The PDK used here is IHP SG13G2 with a modified .lib file: the timing, capacitance and power values were changed, while the .lef, .gds and wire RC files are unchanged. All results below are for the modified .lib, and differ from what the original PDK gives.

### src/rtl/dense_requant_fifo.sv
// Purpose : requantise NUM_TREES signed 32-bit dense sums (rounded >>> then 8-bit saturate) into a show-ahead FIFO.
// Latency : in_valid sampled at edge E0 -> FIFO write at E2 -> out_valid high after E2 when the FIFO was empty.
// Backpr. : input side never stalls; almost_full asks upstream to stop, writes into a full FIFO drop and set overflow.
//
// Ports:
//   clock, reset (async, active-low)
//   in_valid / pixel_vector_in[32*NUM_TREES] / shift_amt   : incoming sums, lane i at [32i+31:32i]
//   out_valid / out_ready / pixel_vector_out[8*NUM_TREES]  : head of FIFO, lane i at [8i+7:8i]
//   almost_full, overflow (sticky), overflow_clr, count
//
// Build option: define DENSE_REQUANT_RELU_EN to fuse ReLU into the saturation
// (lanes become unsigned 0..255); otherwise lanes are signed -128..127.
module dense_requant_fifo #(
  parameter int NUM_TREES  = 4,
  parameter int SHIFT_W    = 5,
  parameter int FIFO_DEPTH = 8,
  parameter int AF_MARGIN  = 3
) (
  input  logic                             clock,
  input  logic                             reset,
  input  logic                             in_valid,
  input  logic [32*NUM_TREES-1:0]          pixel_vector_in,
  input  logic [SHIFT_W-1:0]               shift_amt,
  output logic                             out_valid,
  input  logic                             out_ready,
  output logic [8*NUM_TREES-1:0]           pixel_vector_out,
  output logic                             almost_full,
  output logic                             overflow,
  input  logic                             overflow_clr,
  output logic [$clog2(FIFO_DEPTH):0]      count
);

  localparam int AW = $clog2(FIFO_DEPTH);
  localparam int CW = AW + 1;
  localparam logic [CW-1:0] DEPTH_C = CW'(FIFO_DEPTH);
  localparam logic [CW-1:0] AF_TH   = CW'(FIFO_DEPTH - AF_MARGIN);

  // ---------------- stage 1: rounded arithmetic shift at 33 bits ----------------
  logic               s1_vld;
  logic signed [32:0] s1_r  [NUM_TREES];
  logic signed [32:0] r_nxt [NUM_TREES];
  logic signed [32:0] rnd;
  logic signed [32:0] x_ext;
  logic signed [32:0] sum;

  always_comb begin
    rnd   = '0;
    x_ext = '0;
    sum   = '0;
    // Half-LSB bias makes the floor-shift round half toward +inf.
    if (shift_amt != '0) rnd = 33'sd1 <<< (shift_amt - SHIFT_W'(1));
    for (int i = 0; i < NUM_TREES; i++) begin
      // 33-bit sign extension keeps the bias add from wrapping at 0x7FFFFFFF.
      x_ext    = {pixel_vector_in[32*i+31], pixel_vector_in[32*i +: 32]};
      sum      = x_ext + rnd;
      r_nxt[i] = sum >>> shift_amt;
    end
  end

  always_ff @(posedge clock or negedge reset) begin
    if (!reset) begin
      s1_vld <= 1'b0;
      for (int i = 0; i < NUM_TREES; i++) s1_r[i] <= '0;
    end else begin
      s1_vld <= in_valid;
      for (int i = 0; i < NUM_TREES; i++) s1_r[i] <= r_nxt[i];
    end
  end

  // ---------------- stage 2: saturate to 8 bits and pack ----------------
  logic                   s2_vld;
  logic [8*NUM_TREES-1:0] s2_dat;
  logic [8*NUM_TREES-1:0] sat_dat;
  logic [7:0]             lane;

  always_comb begin
    sat_dat = '0;
    lane    = '0;
    for (int i = 0; i < NUM_TREES; i++) begin
`ifdef DENSE_REQUANT_RELU_EN
      if (s1_r[i] < 33'sd0)        lane = 8'h00;
      else if (s1_r[i] > 33'sd255) lane = 8'hFF;
      else                         lane = s1_r[i][7:0];
`else
      if (s1_r[i] < -33'sd128)     lane = 8'h80;
      else if (s1_r[i] > 33'sd127) lane = 8'h7F;
      else                         lane = s1_r[i][7:0];
`endif
      sat_dat[8*i +: 8] = lane;
    end
  end

  always_ff @(posedge clock or negedge reset) begin
    if (!reset) begin
      s2_vld <= 1'b0;
      s2_dat <= '0;
    end else begin
      s2_vld <= s1_vld;
      s2_dat <= sat_dat;
    end
  end

  // ---------------- show-ahead FIFO ----------------
  logic [8*NUM_TREES-1:0] mem [FIFO_DEPTH];
  logic [AW-1:0]          wr_ptr, rd_ptr, rd_ptr_nxt;
  logic [CW-1:0]          count_nxt;
  logic [8*NUM_TREES-1:0] head_nxt;
  logic                   pop, full, wr_acc, drop;

  assign pop  = out_valid & out_ready;
  assign full = (count == DEPTH_C);
  // A pop in the same cycle frees the slot, so a full FIFO still accepts.
  assign wr_acc = s2_vld & (~full | pop);
  assign drop   = s2_vld & full & ~pop;
  assign count_nxt  = count + CW'(wr_acc) - CW'(pop);
  assign rd_ptr_nxt = rd_ptr + AW'(pop);

  // Next head: the entry being written if nothing else remains, else memory.
  always_comb begin
    head_nxt = mem[rd_ptr_nxt];
    if (wr_acc && ((count - CW'(pop)) == '0)) head_nxt = s2_dat;
  end

  always_ff @(posedge clock) begin
    if (wr_acc) mem[wr_ptr] <= s2_dat;
  end

  always_ff @(posedge clock or negedge reset) begin
    if (!reset) begin
      wr_ptr           <= '0;
      rd_ptr           <= '0;
      count            <= '0;
      out_valid        <= 1'b0;
      pixel_vector_out <= '0;
      almost_full      <= 1'b0;
      overflow         <= 1'b0;
    end else begin
      if (wr_acc) wr_ptr <= wr_ptr + AW'(1);
      rd_ptr           <= rd_ptr_nxt;
      count            <= count_nxt;
      out_valid        <= (count_nxt != '0);
      pixel_vector_out <= (count_nxt != '0) ? head_nxt : '0;
      almost_full      <= (count_nxt >= AF_TH);
      // Set has priority over clear so a drop is never lost.
      if (drop)              overflow <= 1'b1;
      else if (overflow_clr) overflow <= 1'b0;
    end
  end

endmodule

### config.mk
export PLATFORM = ihp-sg13g2
export DESIGN_NAME = dense_requant_fifo
export DESIGN_NICKNAME = d
export VERILOG_FILES = /design/src/rtl/dense_requant_fifo.sv
export SDC_FILE = /design/constraint.sdc
export NUM_CORES = 1
export LEC_CHECK = 0
export ABC_CLOCK_PERIOD_IN_PS = 2300
export BUFFER_PORTS_ARGS = -buffer_cell sg13g2_buf_4
export CORE_MARGIN = 17
export CORE_UTILIZATION = 30
export CTS_BUF_LIST = sg13g2_buf_4
export DETAILED_ROUTE_END_ITERATION = 8
export LIB_FILES = /design/modified/sg13g2_stdcell_typ_1p20V_25C.lib
export MAX_ROUTING_LAYER = Metal4
export PLACE_DENSITY = 0.55
export SETUP_SLACK_MARGIN = 0.4
export SLEW_MARGIN = 10
export SYNTH_ARGS = -nofsm -noshare
export SYNTH_HDL_FRONTEND = slang
export SYNTH_SLANG_ARGS = --single-unit
export TNS_END_PERCENT = 1
### constraint.sdc
create_clock -name clock -period 2.3 [get_ports clock]
set_input_delay 0.115 -clock clock [delete_from_list [all_inputs] [get_ports clock]]
set_output_delay 0.115 -clock clock [all_outputs]
set_load 0.03 [all_outputs]
### ihp-sg13g2_excerpts/config.mk
# Some lines of ihp-sg13g2/config.mk
# The design's config.mk overrides what is set with ?=.
export DONT_USE_CELLS += \
sg13g2_lgcp_1 \
sg13g2_sighold \
sg13g2_slgcp_1 \
sg13g2_dfrbp_2
export MIN_ROUTING_LAYER    ?= Metal2
export MAX_ROUTING_LAYER    ?= Metal5
### ihp-sg13g2_excerpts/tech.lef
# Some lines of ihp-sg13g2/lef/sg13g2_tech.lef
LAYER Metal1
  TYPE ROUTING ;
  DIRECTION HORIZONTAL ;
  PITCH 0.42 ;
  WIDTH 0.16 ;
END Metal1
LAYER Metal2
  TYPE ROUTING ;
  DIRECTION VERTICAL ;
  PITCH 0.48 ;
  WIDTH 0.20 ;
END Metal2
LAYER Metal3
  TYPE ROUTING ;
  DIRECTION HORIZONTAL ;
  PITCH 0.42 ;
  WIDTH 0.20 ;
END Metal3
LAYER Metal4
  TYPE ROUTING ;
  DIRECTION VERTICAL ;
  PITCH 0.48 ;
  WIDTH 0.20 ;
END Metal4
LAYER Metal5
  TYPE ROUTING ;
  DIRECTION HORIZONTAL ;
  PITCH 0.42 ;
  WIDTH 0.20 ;
END Metal5
# Some lines of ihp-sg13g2/lef/sg13g2_stdcell.lef
SITE CoreSite
  CLASS CORE ;
  SIZE 0.48 BY 3.78 ;
END CoreSite
### ihp-sg13g2_excerpts/setRC.tcl
# Some lines of ihp-sg13g2/setRC.tcl
# kohm/um and pF/um, for estimates until the routed wires are extracted.
set_layer_rc -layer Metal2 -resistance 2.53519E-03 -capacitance 1.69121E-04
set_layer_rc -layer Metal3 -resistance 1.54329E-03 -capacitance 1.82832E-04
set_layer_rc -layer Metal4 -resistance 6.31424E-04 -capacitance 1.66454E-04
set_layer_rc -layer Metal5 -resistance 6.84051E-04 -capacitance 8.57431E-05
set_wire_rc -signal -resistance 2.07259E-03 -capacitance 1.73072E-04
set_wire_rc -clock -resistance 2.48603E-03 -capacitance 1.44812E-04
### ihp-sg13g2_excerpts/modified/cells.lib
/* Modified .lib (not the original IHP SG13G2 values) */
/* Excerpt of the modified library that the flow read. It holds, for a selection of cell families,
   the type with the most total area after synthesis of the first run. It also covers part of the
   worst setup path after synthesis of the first run. Some of that path's arcs have their delay
   table, with only the index points near the path's slews and loads. Where several tables fit an
   arc's edges, the slowest sets its delay; tables that set no delay on this path are left out.
   Further tables are examples, with their first few index points only. Other cells, attributes and
   tables are omitted. */
/* /design/modified/sg13g2_stdcell_typ_1p20V_25C.lib (modified) */
library (sg13g2_stdcell_typ_1p20V_25C) {
  delay_model : table_lookup;
  capacitive_load_unit (1,pf);
  leakage_power_unit : "1pW";
  time_unit : "1ns";
  voltage_unit : "1V";
  input_threshold_pct_fall : 50;
  input_threshold_pct_rise : 50;
  nom_voltage : 1.2;
  output_threshold_pct_fall : 50;
  output_threshold_pct_rise : 50;
  slew_lower_threshold_pct_fall : 20;
  slew_lower_threshold_pct_rise : 20;
  slew_upper_threshold_pct_fall : 80;
  slew_upper_threshold_pct_rise : 80;
  power_lut_template (POWER_7x7ds1) {
    variable_1 : input_transition_time;
    variable_2 : total_output_net_capacitance;
  }
  lu_table_template (TIMING_DELAY_7x7ds1) {
    variable_1 : input_net_transition;
    variable_2 : total_output_net_capacitance;
  }
  power_lut_template (passive_POWER_7x1ds1) {
    variable_1 : input_transition_time;
  }
  cell (sg13g2_a21oi_1) {
    area : 9.072;
    cell_leakage_power : 85.8578;
    pin (Y) {
      direction : "output";
      function : "!((A1*A2)+B1)";
      max_capacitance : 0.3;
    }
    pin (A1) {
      direction : "input";
      capacitance : 0.0030742;
      rise_capacitance : 0.00304564;
      fall_capacitance : 0.00310276;
    }
    pin (A2) {
      direction : "input";
      capacitance : 0.00311048;
      rise_capacitance : 0.00315774;
      fall_capacitance : 0.00306322;
    }
    pin (B1) {
      direction : "input";
      capacitance : 0.00293586;
      rise_capacitance : 0.00300778;
      fall_capacitance : 0.00286395;
    }
  }
  cell (sg13g2_a221oi_1) {
    area : 14.5152;
    pin (Y) {
      direction : "output";
      function : "!((A1*A2)+(B1*B2)+C1)";
      max_capacitance : 0.3;
      timing () {
        related_pin : "A2";
        timing_sense : negative_unate;
        timing_type : combinational;
        when : "(A1 * !B1 * !B2 * !C1)";
        cell_fall (TIMING_DELAY_7x7ds1) {
          index_1 ("0.0186, 0.0966");
          index_2 ("0.001, 0.0234");
          values ( \
            "0.0458182, 0.128911", \
            "0.0733665, 0.159909" \
          );
        }
      }
    }
    pin (A1) {
      direction : "input";
      capacitance : 0.00302588;
      rise_capacitance : 0.00300008;
      fall_capacitance : 0.00305169;
    }
    pin (A2) {
      direction : "input";
      capacitance : 0.00306252;
      rise_capacitance : 0.00311178;
      fall_capacitance : 0.00301327;
    }
    pin (B1) {
      direction : "input";
      capacitance : 0.00298302;
      rise_capacitance : 0.00297453;
      fall_capacitance : 0.00299151;
    }
    pin (B2) {
      direction : "input";
      capacitance : 0.003081;
      rise_capacitance : 0.00314695;
      fall_capacitance : 0.00301506;
    }
    pin (C1) {
      direction : "input";
      capacitance : 0.00291302;
      rise_capacitance : 0.00299204;
      fall_capacitance : 0.002834;
    }
  }
  cell (sg13g2_and2_1) {
    area : 9.072;
    cell_leakage_power : 170.636;
    pin (X) {
      direction : "output";
      function : "(A*B)";
      max_capacitance : 0.3;
      timing () {
        related_pin : "B";
        timing_sense : positive_unate;
        timing_type : combinational;
        cell_fall (TIMING_DELAY_7x7ds1) {
          index_1 ("0.0186, 0.0966");
          index_2 ("0.001, 0.0234, 0.039");
          values ( \
            "0.0430114, 0.0825755, 0.107113", \
            "0.0681561, 0.108512, 0.13315" \
          );
        }
      }
    }
    pin (A) {
      direction : "input";
      capacitance : 0.00226288;
      rise_capacitance : 0.00226449;
      fall_capacitance : 0.00226126;
    }
    pin (B) {
      direction : "input";
      capacitance : 0.00225715;
      rise_capacitance : 0.00230465;
      fall_capacitance : 0.00220964;
    }
  }
  cell (sg13g2_buf_1) {
    area : 7.2576;
    cell_leakage_power : 129.071;
    pin (X) {
      direction : "output";
      function : "A";
      max_capacitance : 0.3;
    }
    pin (A) {
      direction : "input";
      capacitance : 0.00190125;
      rise_capacitance : 0.00192589;
      fall_capacitance : 0.0018766;
    }
  }
  cell (sg13g2_buf_4) {
    area : 14.5152;
    pin (X) {
      direction : "output";
      function : "A";
      max_capacitance : 1.2;
      timing () {
        related_pin : "A";
        timing_sense : positive_unate;
        timing_type : combinational;
        cell_fall (TIMING_DELAY_7x7ds1) {
          index_1 ("0.0186, 0.0966");
          index_2 ("0.001, 0.0936, 0.156");
          values ( \
            "0.051829, 0.105116, 0.134509", \
            "0.0828714, 0.136996, 0.166519" \
          );
        }
      }
    }
    pin (A) {
      direction : "input";
      capacitance : 0.00310981;
      rise_capacitance : 0.00324173;
      fall_capacitance : 0.00297789;
    }
  }
  cell (sg13g2_dfrbpq_1) {
    area : 48.9888;
    cell_leakage_power : 495.201;
    pin (Q) {
      direction : "output";
      function : "IQ";
      max_capacitance : 0.3;
      timing () {
        related_pin : "CLK";
        timing_sense : non_unate;
        timing_type : rising_edge;
        cell_rise (TIMING_DELAY_7x7ds1) {
          index_1 ("0.0186, 0.0966, 0.174");
          index_2 ("0.001, 0.0234, 0.039");
          values ( \
            "0.110982, 0.157305, 0.188059", \
            "0.137657, 0.184388, 0.215225", \
            "0.155882, 0.202527, 0.233356" \
          );
        }
      }
    }
    pin (CLK) {
      direction : "input";
      capacitance : 0.00285277;
      rise_capacitance : 0.00305843;
      fall_capacitance : 0.00261283;
      internal_power () {
        rise_power (passive_POWER_7x1ds1) {
          index_1 ("0.0186, 0.0966");
          values ( \
            "0.00773276, 0.00746235" \
          );
        }
      }
    }
    pin (D) {
      direction : "input";
      capacitance : 0.00146221;
      rise_capacitance : 0.00145182;
      fall_capacitance : 0.00147261;
    }
    pin (RESET_B) {
      direction : "input";
      capacitance : 0.00523926;
      rise_capacitance : 0.00524949;
      fall_capacitance : 0.00523073;
    }
    ff (IQ,IQN) {
      clear : "RESET_B'";
      clocked_on : "CLK";
      next_state : "D";
    }
  }
  cell (sg13g2_inv_1) {
    area : 5.4432;
    cell_leakage_power : 57.3329;
    pin (Y) {
      direction : "output";
      function : "!(A)";
      max_capacitance : 0.3;
      timing () {
        related_pin : "A";
        timing_sense : negative_unate;
        timing_type : combinational;
        cell_rise (TIMING_DELAY_7x7ds1) {
          index_1 ("0.0186, 0.0966");
          index_2 ("0.001, 0.0234, 0.039");
          values ( \
            "0.024472, 0.101027, 0.152483", \
            "0.0474017, 0.151581, 0.205087" \
          );
        }
      }
    }
    pin (A) {
      direction : "input";
      capacitance : 0.00298215;
      rise_capacitance : 0.00303597;
      fall_capacitance : 0.00292834;
    }
  }
  cell (sg13g2_mux2_1) {
    area : 18.144;
    cell_leakage_power : 145.34;
    pin (X) {
      direction : "output";
      function : "(!S*A0)+(S*A1)";
      max_capacitance : 0.3;
      timing () {
        related_pin : "A1";
        timing_sense : positive_unate;
        timing_type : combinational;
        cell_fall (TIMING_DELAY_7x7ds1) {
          index_1 ("0.0186, 0.0966");
          index_2 ("0.001, 0.0234, 0.039");
          values ( \
            "0.107663, 0.190662, 0.232306", \
            "0.142829, 0.226925, 0.268785" \
          );
        }
      }
      internal_power () {
        related_pin : "S";
        rise_power (POWER_7x7ds1) {
          index_1 ("0.0186, 0.0966, 0.174");
          index_2 ("0.001, 0.0234, 0.039");
          values ( \
            "0.00599067, 0.00624186, 0.00626001", \
            "0.00593038, 0.00616884, 0.00620739", \
            "0.00590979, 0.00610152, 0.00614218" \
          );
        }
      }
    }
    pin (A0) {
      direction : "input";
      capacitance : 0.00258591;
      rise_capacitance : 0.0026254;
      fall_capacitance : 0.00254641;
    }
    pin (A1) {
      direction : "input";
      capacitance : 0.00268269;
      rise_capacitance : 0.00272202;
      fall_capacitance : 0.00264336;
    }
    pin (S) {
      direction : "input";
      capacitance : 0.00469679;
      rise_capacitance : 0.00473983;
      fall_capacitance : 0.00465375;
    }
  }
  cell (sg13g2_nand2_1) {
    area : 7.2576;
    cell_leakage_power : 59.3093;
    pin (Y) {
      direction : "output";
      function : "!(A*B)";
      max_capacitance : 0.3;
      timing () {
        related_pin : "A";
        timing_sense : negative_unate;
        timing_type : combinational;
        cell_rise (TIMING_DELAY_7x7ds1) {
          index_1 ("0.0186, 0.0966");
          index_2 ("0.001, 0.0234");
          values ( \
            "0.0159026, 0.0608022", \
            "0.0305939, 0.0906591" \
          );
        }
      }
    }
    pin (A) {
      direction : "input";
      capacitance : 0.00225103;
      rise_capacitance : 0.00228356;
      fall_capacitance : 0.00221849;
    }
    pin (B) {
      direction : "input";
      capacitance : 0.00232293;
      rise_capacitance : 0.0024149;
      fall_capacitance : 0.00223096;
    }
  }
  cell (sg13g2_nor2_1) {
    area : 7.2576;
    cell_leakage_power : 88.7281;
    pin (Y) {
      direction : "output";
      function : "!(A+B)";
      max_capacitance : 0.3;
    }
    pin (A) {
      direction : "input";
      capacitance : 0.00282783;
      rise_capacitance : 0.00280133;
      fall_capacitance : 0.00285434;
    }
    pin (B) {
      direction : "input";
      capacitance : 0.00271473;
      rise_capacitance : 0.00278328;
      fall_capacitance : 0.00264617;
    }
  }
  cell (sg13g2_nor3_2) {
    area : 16.3296;
    pin (Y) {
      direction : "output";
      function : "!(A+B+C)";
      max_capacitance : 0.6;
      timing () {
        related_pin : "C";
        timing_sense : negative_unate;
        timing_type : combinational;
        cell_rise (TIMING_DELAY_7x7ds1) {
          index_1 ("0.0186, 0.0966");
          index_2 ("0.001, 0.0468");
          values ( \
            "0.0388902, 0.212962", \
            "0.058403, 0.237585" \
          );
        }
      }
    }
    pin (A) {
      direction : "input";
      capacitance : 0.00535651;
      rise_capacitance : 0.00529534;
      fall_capacitance : 0.00541769;
    }
    pin (B) {
      direction : "input";
      capacitance : 0.00534917;
      rise_capacitance : 0.00534764;
      fall_capacitance : 0.0053507;
    }
    pin (C) {
      direction : "input";
      capacitance : 0.00518182;
      rise_capacitance : 0.00534113;
      fall_capacitance : 0.0050225;
    }
  }
  cell (sg13g2_o21ai_1) {
    area : 9.072;
    cell_leakage_power : 96.2464;
    pin (Y) {
      direction : "output";
      function : "!((A1+A2)*B1)";
      max_capacitance : 0.3;
      timing () {
        related_pin : "A1";
        timing_sense : negative_unate;
        timing_type : combinational;
        cell_rise (TIMING_DELAY_7x7ds1) {
          index_1 ("0.0186, 0.0966");
          index_2 ("0.001, 0.0234");
          values ( \
            "0.0528048, 0.176665", \
            "0.0753252, 0.202265" \
          );
        }
      }
      internal_power () {
        related_pin : "B1";
        rise_power (POWER_7x7ds1) {
          index_1 ("0.0186, 0.0966");
          index_2 ("0.001, 0.0234, 0.039");
          values ( \
            "0.00162257, 0.00211461, 0.00210731", \
            "0.00147563, 0.00188848, 0.00192582" \
          );
        }
      }
    }
    pin (A1) {
      direction : "input";
      capacitance : 0.00310183;
      rise_capacitance : 0.00318705;
      fall_capacitance : 0.00301661;
    }
    pin (A2) {
      direction : "input";
      capacitance : 0.00307335;
      rise_capacitance : 0.00324534;
      fall_capacitance : 0.00290137;
    }
    pin (B1) {
      direction : "input";
      capacitance : 0.00295286;
      rise_capacitance : 0.00303565;
      fall_capacitance : 0.00287007;
    }
  }
  cell (sg13g2_or2_1) {
    area : 9.072;
    cell_leakage_power : 66.6391;
    pin (X) {
      direction : "output";
      function : "(A+B)";
      max_capacitance : 0.3;
      timing () {
        related_pin : "A";
        timing_sense : positive_unate;
        timing_type : combinational;
        cell_fall (TIMING_DELAY_7x7ds1) {
          index_1 ("0.0186, 0.0966");
          index_2 ("0.001, 0.0234");
          values ( \
            "0.110347, 0.187277", \
            "0.145285, 0.223194" \
          );
        }
      }
    }
    pin (A) {
      direction : "input";
      capacitance : 0.00239469;
      rise_capacitance : 0.00238552;
      fall_capacitance : 0.00240384;
    }
    pin (B) {
      direction : "input";
      capacitance : 0.00222821;
      rise_capacitance : 0.00227849;
      fall_capacitance : 0.00217791;
    }
  }
  cell (sg13g2_tiehi) {
    area : 7.2576;
    cell_leakage_power : 43.5496;
    pin (L_HI) {
      direction : "output";
      function : "1";
    }
  }
  cell (sg13g2_xnor2_1) {
    area : 14.5152;
    cell_leakage_power : 157.761;
    pin (Y) {
      direction : "output";
      function : "!(A^B)";
      max_capacitance : 0.3;
      timing () {
        related_pin : "B";
        timing_sense : non_unate;
        timing_type : combinational;
        cell_fall (TIMING_DELAY_7x7ds1) {
          index_1 ("0.0186, 0.0966");
          index_2 ("0.001, 0.0234");
          values ( \
            "0.0383818, 0.126083", \
            "0.0621282, 0.159682" \
          );
        }
      }
    }
    pin (A) {
      direction : "input";
      capacitance : 0.00579044;
      rise_capacitance : 0.00582463;
      fall_capacitance : 0.00575626;
    }
    pin (B) {
      direction : "input";
      capacitance : 0.00524096;
      rise_capacitance : 0.0052629;
      fall_capacitance : 0.00521902;
    }
  }
}
# results with the modified .lib
# The excerpt's cells in the synthesized netlist of the first run
synth_cells_by_type:
  columns: ["cell_type", "n", "area_um2"]
  rows:
  - ["dfrbpq_1", 463, 22681.8]
  - ["mux2_1", 416, 7547.9]
  - ["o21ai_1", 439, 3982.6]
  - ["buf_1", 471, 3418.3]
  - ["nor2_1", 440, 3193.3]
  - ["a21oi_1", 311, 2821.4]
  - ["nand2_1", 358, 2598.2]
  - ["xnor2_1", 168, 2438.6]
  - ["a221oi_1", 154, 2235.3]
  - ["and2_1", 125, 1134.0]
  - ["buf_4", 69, 1001.5]
  - ["inv_1", 143, 778.4]
  - ["or2_1", 54, 489.9]
  - ["nor3_2", 8, 130.6]
  - ["tiehi", 1, 7.3]
  - ["types not in the excerpt (26)", 1248, 16109.8]
  - ["total", 4868, 70569.0]

# Worst setup path after synthesis of the first run, arc by arc
# Ideal clock, no wire load.
synth_path_start:
  path_kind: "in2reg"
  input_arrival_ns: 0.1150
synth_arcs:
  columns: ["cell_type", "arc", "edges", "input_transition_ns", "load_pF", "cell_delay_ns"]
  rows:
  - ["buf_8", "A->X", "fall->fall", 0.0000, 0.0215, 0.0509]
  - ["or2_1", "A->X", "fall->fall", 0.0191, 0.0022, 0.1146]
  - ["buf_2", "A->X", "fall->fall", 0.0304, 0.0123, 0.0679]
  - ["buf_8", "A->X", "fall->fall", 0.0270, 0.0329, 0.0650]
  - ["nor3_2", "C->Y", "fall->rise", 0.0233, 0.0032, 0.0486]
  - ["buf_4", "A->X", "rise->rise", 0.0504, 0.0197, 0.0857]
  - ["xnor2_1", "B->Y", "rise->fall", 0.0316, 0.0105, 0.0804]
  - ["or4_1", "B->X", "fall->fall", 0.0780, 0.0053, 0.2598]
  - ["nand2_1", "A->Y", "fall->rise", 0.0590, 0.0032, 0.0288]
  - ["buf_4", "A->X", "rise->rise", 0.0232, 0.0202, 0.0739]
  - ["a221oi_1", "A2->Y", "rise->fall", 0.0311, 0.0030, 0.0576]
  - ["buf_4", "A->X", "fall->fall", 0.0677, 0.0208, 0.0829]
  - ["o21ai_1", "A1->Y", "fall->rise", 0.0268, 0.0053, 0.0788]
  - ["xnor2_1", "B->Y", "rise->fall", 0.0713, 0.0056, 0.0738]
  - ["mux2_1", "A1->X", "fall->fall", 0.0571, 0.0026, 0.1311]
  - ["mux2_1", "A1->X", "fall->fall", 0.0389, 0.0030, 0.1242]
  - ["buf_4", "A->X", "fall->fall", 0.0395, 0.0142, 0.0678]
  - ["mux2_1", "A1->X", "fall->fall", 0.0222, 0.0052, 0.1248]
  - ["and2_1", "B->X", "fall->fall", 0.0460, 0.0024, 0.0543]
  - ["or4_1", "B->X", "fall->fall", 0.0141, 0.0015, 0.2161]
synth_path_end:
  arrival_time_ns: 2.0020
  required_time_ns: 2.2102
  slack_ns: 0.2082

# results with the modified .lib
==> flow_metrics.tcl, run 1 <==
set metrics [dict create \
    cts_buffers 107 \
    netlist_instances 4868 \
    taps 0 \
    nets 6661 \
    htree_levels 4 \
    root_buffer "buf_4" \
    drt-initial-drc-count 3802 \
    yosysWarnings 1 \
    start_kind "input port" \
    synth-seq-area-share_pct 32.1 \
    finalCriticalPeriod_ps 2110 \
    coreArea_um2 233000 \
    leakage_uw 7.37 \
    start_util_pct 30.4 \
    end_kind "flop" \
    place.gp.congestion 0.809 \
    grt_pass1_vias 42900 \
    slowest_delay_ps 200 \
    fmaxAchievable_mhz 474 \
    track_usage_pct 15.4 \
    path_max_fanout 7 \
    io_pins 177 \
    clk_latency_ps 380 \
    powerDensity_nw_per_um2 279 \
    max-cap-violations 0 \
    ir_drop_mv 7.71 \
    area_delta_synth_final_pct 21.9 \
    synth_seq_cells 463 \
    syn_avg_cell_area_um2 14.5 \
    grt-ovfl-total 0 \
    violations "max-fanout violations" \
    layout_commonest_cell "buf_1" \
    mostFrequentLayoutCells "1359 x buf_1, 463 x dfrbpq_1, 439 x o21ai_1" \
    multi_input_area_um2 41200 \
    routed_wl_um 242000 \
    path_class "in -> reg" \
    postLayoutCellArea_um2 86000 \
    skew_ps 25.1 \
    ant_nets 0 \
    rsz0062_at_grt "yes" \
    via_per_inst 6.66 \
    cts_tree "built" \
    wire_per_inst_um 36.8 \
    die_area_um2 269000 \
    grt_start_max_net_pins 17 \
    drc_errors 0 \
    hp-class "in -> async" \
    grt_first_pass_wirelength_um 344000 \
    max_slew_margin_pct 79.8 \
    max-clock-path-buffers 3 \
    drv_fanout 1 \
    cp_common_cell "buf_2" \
    tightest_slew_ps 508 \
    drive_gt1_share_pct 13.6 \
    die_h_um 519 \
    hold_viol_final 0 \
    firstDrtPassIters 5 \
    hpwlAfterDp_um 203000 \
    regArea_um2 22700 \
    slew_violations 0 \
    nFillCells 15200 \
    io_buffers 176 \
    fp.dieW_um 519 \
    reg2reg_from "out_valid$_DFF_PN0_" \
    power_uw 24000 \
    fp-row-count 127 \
    run_status "complete, but fails checks" \
    required_ps 2550 \
    path_clk_slew_ps 30 \
    path_cells "buf_16, or2_1, buf_1, buf_1, nor3_2, buf_2, buf_1, a22oi_1, a21oi_1, nand2_1, o21ai_1, buf_2, buf_2, nand2_1, nor2_2, xnor2_1, buf_2, mux4_1, buf_2, nor2_1, mux2_1, a221oi_1" \
    worst_path_max_delay_cell "o21ai_1" \
    whs_ps 41.4 \
    num_vias 43900 \
    netlist_area_um2 70600 \
    period_share_pct 91.7 \
    crit_arrival_ps 2360 \
    finalSetupViolations 0 \
    cts.sinks 463 \
    cp-startpoint "shift_amt[2]" \
    final_cell_count_no_fill 6584 \
    final_util_pct 37.0 \
    ys.flop_type "dfrbpq_1" \
    ys_types 41 \
    placed_area_um2 81300 \
    antenna_found_initial 1 \
    numPlacedInstances 6246 \
]
## metal layers
| layer | track usage, % | vias to the layer above | part of all wire, % | wire, um |
|---|---|---|---|---|
| Metal2 | 24.9 | 20900 | 43 | 104000 |
| Metal5 | - | - | 0 | 0 |
| Metal4 | 0.917 | 0 | 8.7 | 21000 |
| Metal3 | 19.4 | 2362 | 48 | 117000 |
| Metal1 | - | 20700 | - | - |
## cell type report
cell class	count	share of cell area [%]
Multi-Input combinational cell	3551	47.9
Sequential cell	463	26.4
Timing Repair Buffer	1997	20.4
Tie cell	256	2.16
Clock buffer	113	1.91
Inverter	147	0.955
Clock inverter	56	0.390
Antenna cell	1	0.00633
## critical path, delay by kind of cell
kind                   cells  cell delay (ps)
buffers and inverters      9              750
XOR/XNOR                   1               80
AND/OR/NAND/NOR            6              420
AO/OA/AOI/OAI              4              640
multiplexers               2              330
## metrics by stage
stage          setup TNS [ps]  setup slack (ps)
6_report                    0               191
5_1_grt                     0               194
4_1_cts                     0               361
3_5_place_dp           -34800              -581
3_3_place_gp           -35060              -599
2_1_floorplan               0               261
## synthesized netlist by cell type, types with 2 or more instances
| cell | number | share of area (%) |
|---|---|---|
| a221oi_1 | 154 | 3.2 |
| inv_1 | 143 | 1.1 |
| nand4_1 | 96 | 1.5 |
| o21ai_1 | 439 | 5.6 |
| nor3_2 | 8 | 0.19 |
| nor4_2 | 8 | 0.25 |
| a22oi_1 | 103 | 1.6 |
| mux4_1 | 88 | 4.8 |
| nor2b_1 | 42 | 0.54 |
| a21o_1 | 101 | 1.8 |
| nand2_1 | 358 | 3.7 |
| buf_2 | 138 | 1.8 |
| xnor2_1 | 168 | 3.5 |
| and2_1 | 125 | 1.6 |
| nor3_1 | 156 | 2.0 |
| nand3_1 | 137 | 1.8 |
| or3_1 | 25 | 0.45 |
| buf_4 | 69 | 1.4 |
| and3_1 | 32 | 0.58 |
| or4_1 | 16 | 0.33 |
| buf_8 | 27 | 0.90 |
| nand2b_2 | 2 | 0.041 |
| mux2_1 | 416 | 11 |
| nor2_1 | 440 | 4.5 |
| buf_1 | 471 | 4.8 |
| nor2_2 | 6 | 0.093 |
| a21oi_2 | 9 | 0.19 |
| nand3b_1 | 33 | 0.59 |
| and4_1 | 24 | 0.49 |
| inv_2 | 3 | 0.031 |
| xor2_1 | 39 | 0.80 |
| nand2b_1 | 81 | 1.0 |
| or2_1 | 54 | 0.69 |
| dfrbpq_1 | 463 | 32 |
| a21oi_1 | 311 | 4.0 |
| nor4_1 | 78 | 1.2 |
## final timing paths
check / endpoint / slack, ps / depth (start not counted)
max: s1_r[113]$_DFF_PN0_ / 190 / 22
min: s2_dat[25]$_DFF_PN0_ / 40 / 2
max reg2reg: pixel_vector_out[29]$_DFF_PN0_ / 590 / 8
min reg2reg: s2_vld$_DFF_PN0_ / 140 / 0
max in group asynchronous: s1_r[57]$_DFF_PN0_ / 1640 / 5
min in group clock: overflow$_DFFE_PN0P_ / 70 / 4
## power by group
group	switching [uW]	internal [uW]	total, uW
Combinational	5190	4180	9370
Clock	1950	1390	3340
Sequential	926	10400	11300
Total	8060	16000	24000
## state kept, by name (all words and copies together) (netlist names), 3 cells and up
signal,cells
count,4
mem,256
pixel_vector_out,32
rd_ptr,3
s1_r,128
s2_dat,32
wr_ptr,3
## repair_timing
action / 4_1_cts / 5_1_grt
setup buffers: 127 / 39
gates resized for setup: 195 / 69
endpoints found under the setup margin: 124 / 121
hold endpoints to repair: 2 / 0
hold buffers: 2 / 0
pin swaps: 100 / 71
## logic make-up after synthesis
logic type	count (synthesis)	share of synthesized area (%)
buffers and inverters	853	10.2
other	1	0.0103
AOI/OAI and AO/OA	1117	16.4
muxes	505	15.5
xor gates and xnor gates	207	4.26
and+or+nand+nor	1722	21.6
DFF	463	32.1
(Power assumes the default switching activity.)
==> run 2, diff against run 1 <==
--- a/config.mk
+++ b/config.mk
@@ -8,12 +8,11 @@
 export ABC_CLOCK_PERIOD_IN_PS = 2300
 export BUFFER_PORTS_ARGS = -buffer_cell sg13g2_buf_4
 export CORE_MARGIN = 17
-export CORE_UTILIZATION = 30
+export CORE_UTILIZATION = 47
 export CTS_BUF_LIST = sg13g2_buf_4
 export DETAILED_ROUTE_END_ITERATION = 8
 export LIB_FILES = /design/modified/sg13g2_stdcell_typ_1p20V_25C.lib
 export MAX_ROUTING_LAYER = Metal4
-export PLACE_DENSITY = 0.55
 export SETUP_SLACK_MARGIN = 0.4
 export SLEW_MARGIN = 10
 export SYNTH_ARGS = -nofsm -noshare
# results with the modified .lib
==> run 2 against run 1 <==
- routed wire length is 9.2% lower
- non-clock buffer count fell by 75
- combinational power decreased by 1%
- total power shrank 1.6%
- the run still ends with max-fanout violations unresolved
- critical endpoint is now s1_r[5]$_DFF_PN0_
- fmax up 5.1%
- critical path depth down 3
- global-route usage grew 5.9 points
- worst hold slack gained 7.9 ps
- first-iteration DRC count is 22% higher
- flip-flop and latch count unchanged
- largest cell class unchanged
- setup slack improved by 100 ps
- sequential share of layout area increased by 0.41 points
==> flow_metrics.tcl, run 2 (synthesized netlist as in run 1, its figures left out) <==
set metrics [dict create \
    period_share_pct 87.2 \
    leakage_uw 3.54 \
    nFillCells 8514 \
    fp-row-count 102 \
    largest-register "mem" \
    layout_commonest_cell "buf_1" \
    drive_gt1_share_pct 12.6 \
    taps 0 \
    max-cap-violations 0 \
    cts.sinks 463 \
    area_delta_synth_final_pct 20.1 \
    grt_pass1_vias 41400 \
    numPlacedInstances 6170 \
    die_h_um 422 \
    drt-initial-drc-count 4625 \
    largest_registers "mem (256), s1_r (128)" \
    routed_wl_um 220000 \
    grt_start_max_net_pins 17 \
    max-clock-path-buffers 3 \
    multi_input_area_um2 41100 \
    reg2reg_slack_ps 560 \
    r2r_end "pixel_vector_out[4]$_DFF_PN0_" \
    ant_nets 0 \
    root_buffer "buf_4" \
    final_cell_count_no_fill 6476 \
    mostFrequentLayoutCells "1337 x buf_1, 463 x dfrbpq_1, 439 x o21ai_1" \
    num_vias 44000 \
    fp.dieW_um 422 \
    tightest_slew_ps 588 \
    crit_arrival_ps 2260 \
    finalCriticalPeriod_ps 2010 \
    powerDensity_nw_per_um2 279 \
    setup-tns-final_ps 0 \
    die_area_um2 178000 \
    antenna_found_initial 0 \
    cp-startpoint "shift_amt[2]" \
    skew_ps 18.3 \
    finalSetupViolations 0 \
    ir_drop_mv 8.47 \
    htree_levels 4 \
    start_kind "input port" \
    nets 6576 \
    violations "max-fanout violations" \
    hp-class "in -> reg" \
    run_status "complete, but fails checks" \
    hold_viol_final 0 \
    hpwlAfterDp_um 184000 \
    path_clk_slew_ps 30 \
    hp-start "shift_amt[3]" \
    slew_violations 0 \
    track_usage_pct 21.3 \
    wire_per_inst_um 33.9 \
    coreArea_um2 149000 \
    regArea_um2 22700 \
    drc_errors 0 \
    drv_fanout 1 \
    io_pins 177 \
    required_ps 2560 \
    largest_register_ffs 256 \
    io_buffers 176 \
    cts_tree "built" \
    via_per_inst 6.80 \
    place.gp.congestion 0.797 \
    worstRegToRegCells 8 \
    max_slew_margin_pct 76.5 \
    fmaxAchievable_mhz 498 \
    firstDrtPassIters 5 \
    crit_path_end "s1_r[5]$_DFF_PN0_" \
    start_util_pct 47.3 \
    cts_buffers 97 \
    grt_first_pass_wirelength_um 318000 \
    clk_latency_ps 360 \
    n_antenna_cell 0 \
    end_kind "flop" \
    path_max_fanout 7 \
    rsz0062_at_grt "yes" \
    reg2reg_from "out_valid$_DFF_PN0_" \
    path_class "in -> reg" \
    grt-ovfl-total 0 \
]
-- run 2: cell types whose count changed in the layout (fill, tap and decap cells not counted), sizes merged --
| cell | before | now |
|---|---|---|
| antennanp | 1 | 0 |
| buf | 2108 | 2016 |
| dlygate4sd3 | 2 | 3 |
| inv | 203 | 187 |
-- run 2: worst max-delay path: stages --
cell and delay [ps]:
buf_16 50, or2_1 130, buf_2 90, buf_8 70
nor3_2 130, buf_2 100, nor2_2 20, or4_1 240
buf_2 80, nor4_2 120, buf_8 100, o21ai_1 80
nand3_1 50, xnor2_1 100, mux4_1 260, mux2_1 150
a21oi_1 110, nor2_1 50, or3_1 210
-- run 2: routing by layer --
metal / global-route usage [%] / vias up / wire length (um)
Metal4: 2.31 / 0 / 28800
Metal5: - / - / 0
Metal1: - / 20400 / -
Metal3: 23.7 / 3083 / 94300
Metal2: 37.3 / 20500 / 96700
-- run 2: cell type report --
type	count	share of cell area [%]
clock buffer	97	1.66
sequential	463	26.8
clock inverter	40	0.285
multi-input combinational	3551	48.6
inverter	147	0.961
tie	256	2.19
timing repair buffer	1922	19.6
-- run 2: through the flow --
stage / setup slack, ps / instance area (um2) / utilization (%) / hold slack [ps] / total power [uW]
after global placement: -252 / 80600 / 54.1 / 131 / 20200
final: 294 / 84700 / 56.8 / 49.3 / 23600
after CTS: 367 / 83600 / 56.1 / 66.3 / 23500
after global routing: 274 / 84700 / 56.8 / 17.0 / 25000
after detailed placement: -280 / 80700 / 54.1 / 130 / 20400
after floorplan: 261 / 72500 / - / 129 / 17100
-- run 2: power breakdown --
part	internal [uW]	total (uW)	switching [uW]
Combinational	4140	9270	5130
Clock	1190	3040	1840
Sequential	10400	11300	939
-- run 2: timing repair --
| item | 4_1_cts | 5_1_grt |
|---|---|---|
| cloned | 0 | 0 |
| endpoints found under the hold margin | 3 | 0 |
| hold buffers | 3 | 0 |
| endpoints found under the setup margin | 120 | 120 |
| setup buffers | 107 | 59 |
| pin swaps | 61 | 88 |
| gates resized for setup | 93 | 120 |
-- run 2: how the worst min path moves through the flow --
stage / to / slack (ps) / cells past startpoint
after floorplan: s2_vld$_DFF_PN0_ / 130 / 0
after global placement: s2_vld$_DFF_PN0_ / 130 / 0
after detailed placement: s2_vld$_DFF_PN0_ / 130 / 0
after CTS: overflow$_DFFE_PN0P_ / 70 / 4
after global routing: s1_r[68]$_DFF_PN0_ / 20 / 4
final: s1_r[68]$_DFF_PN0_ / 50 / 4
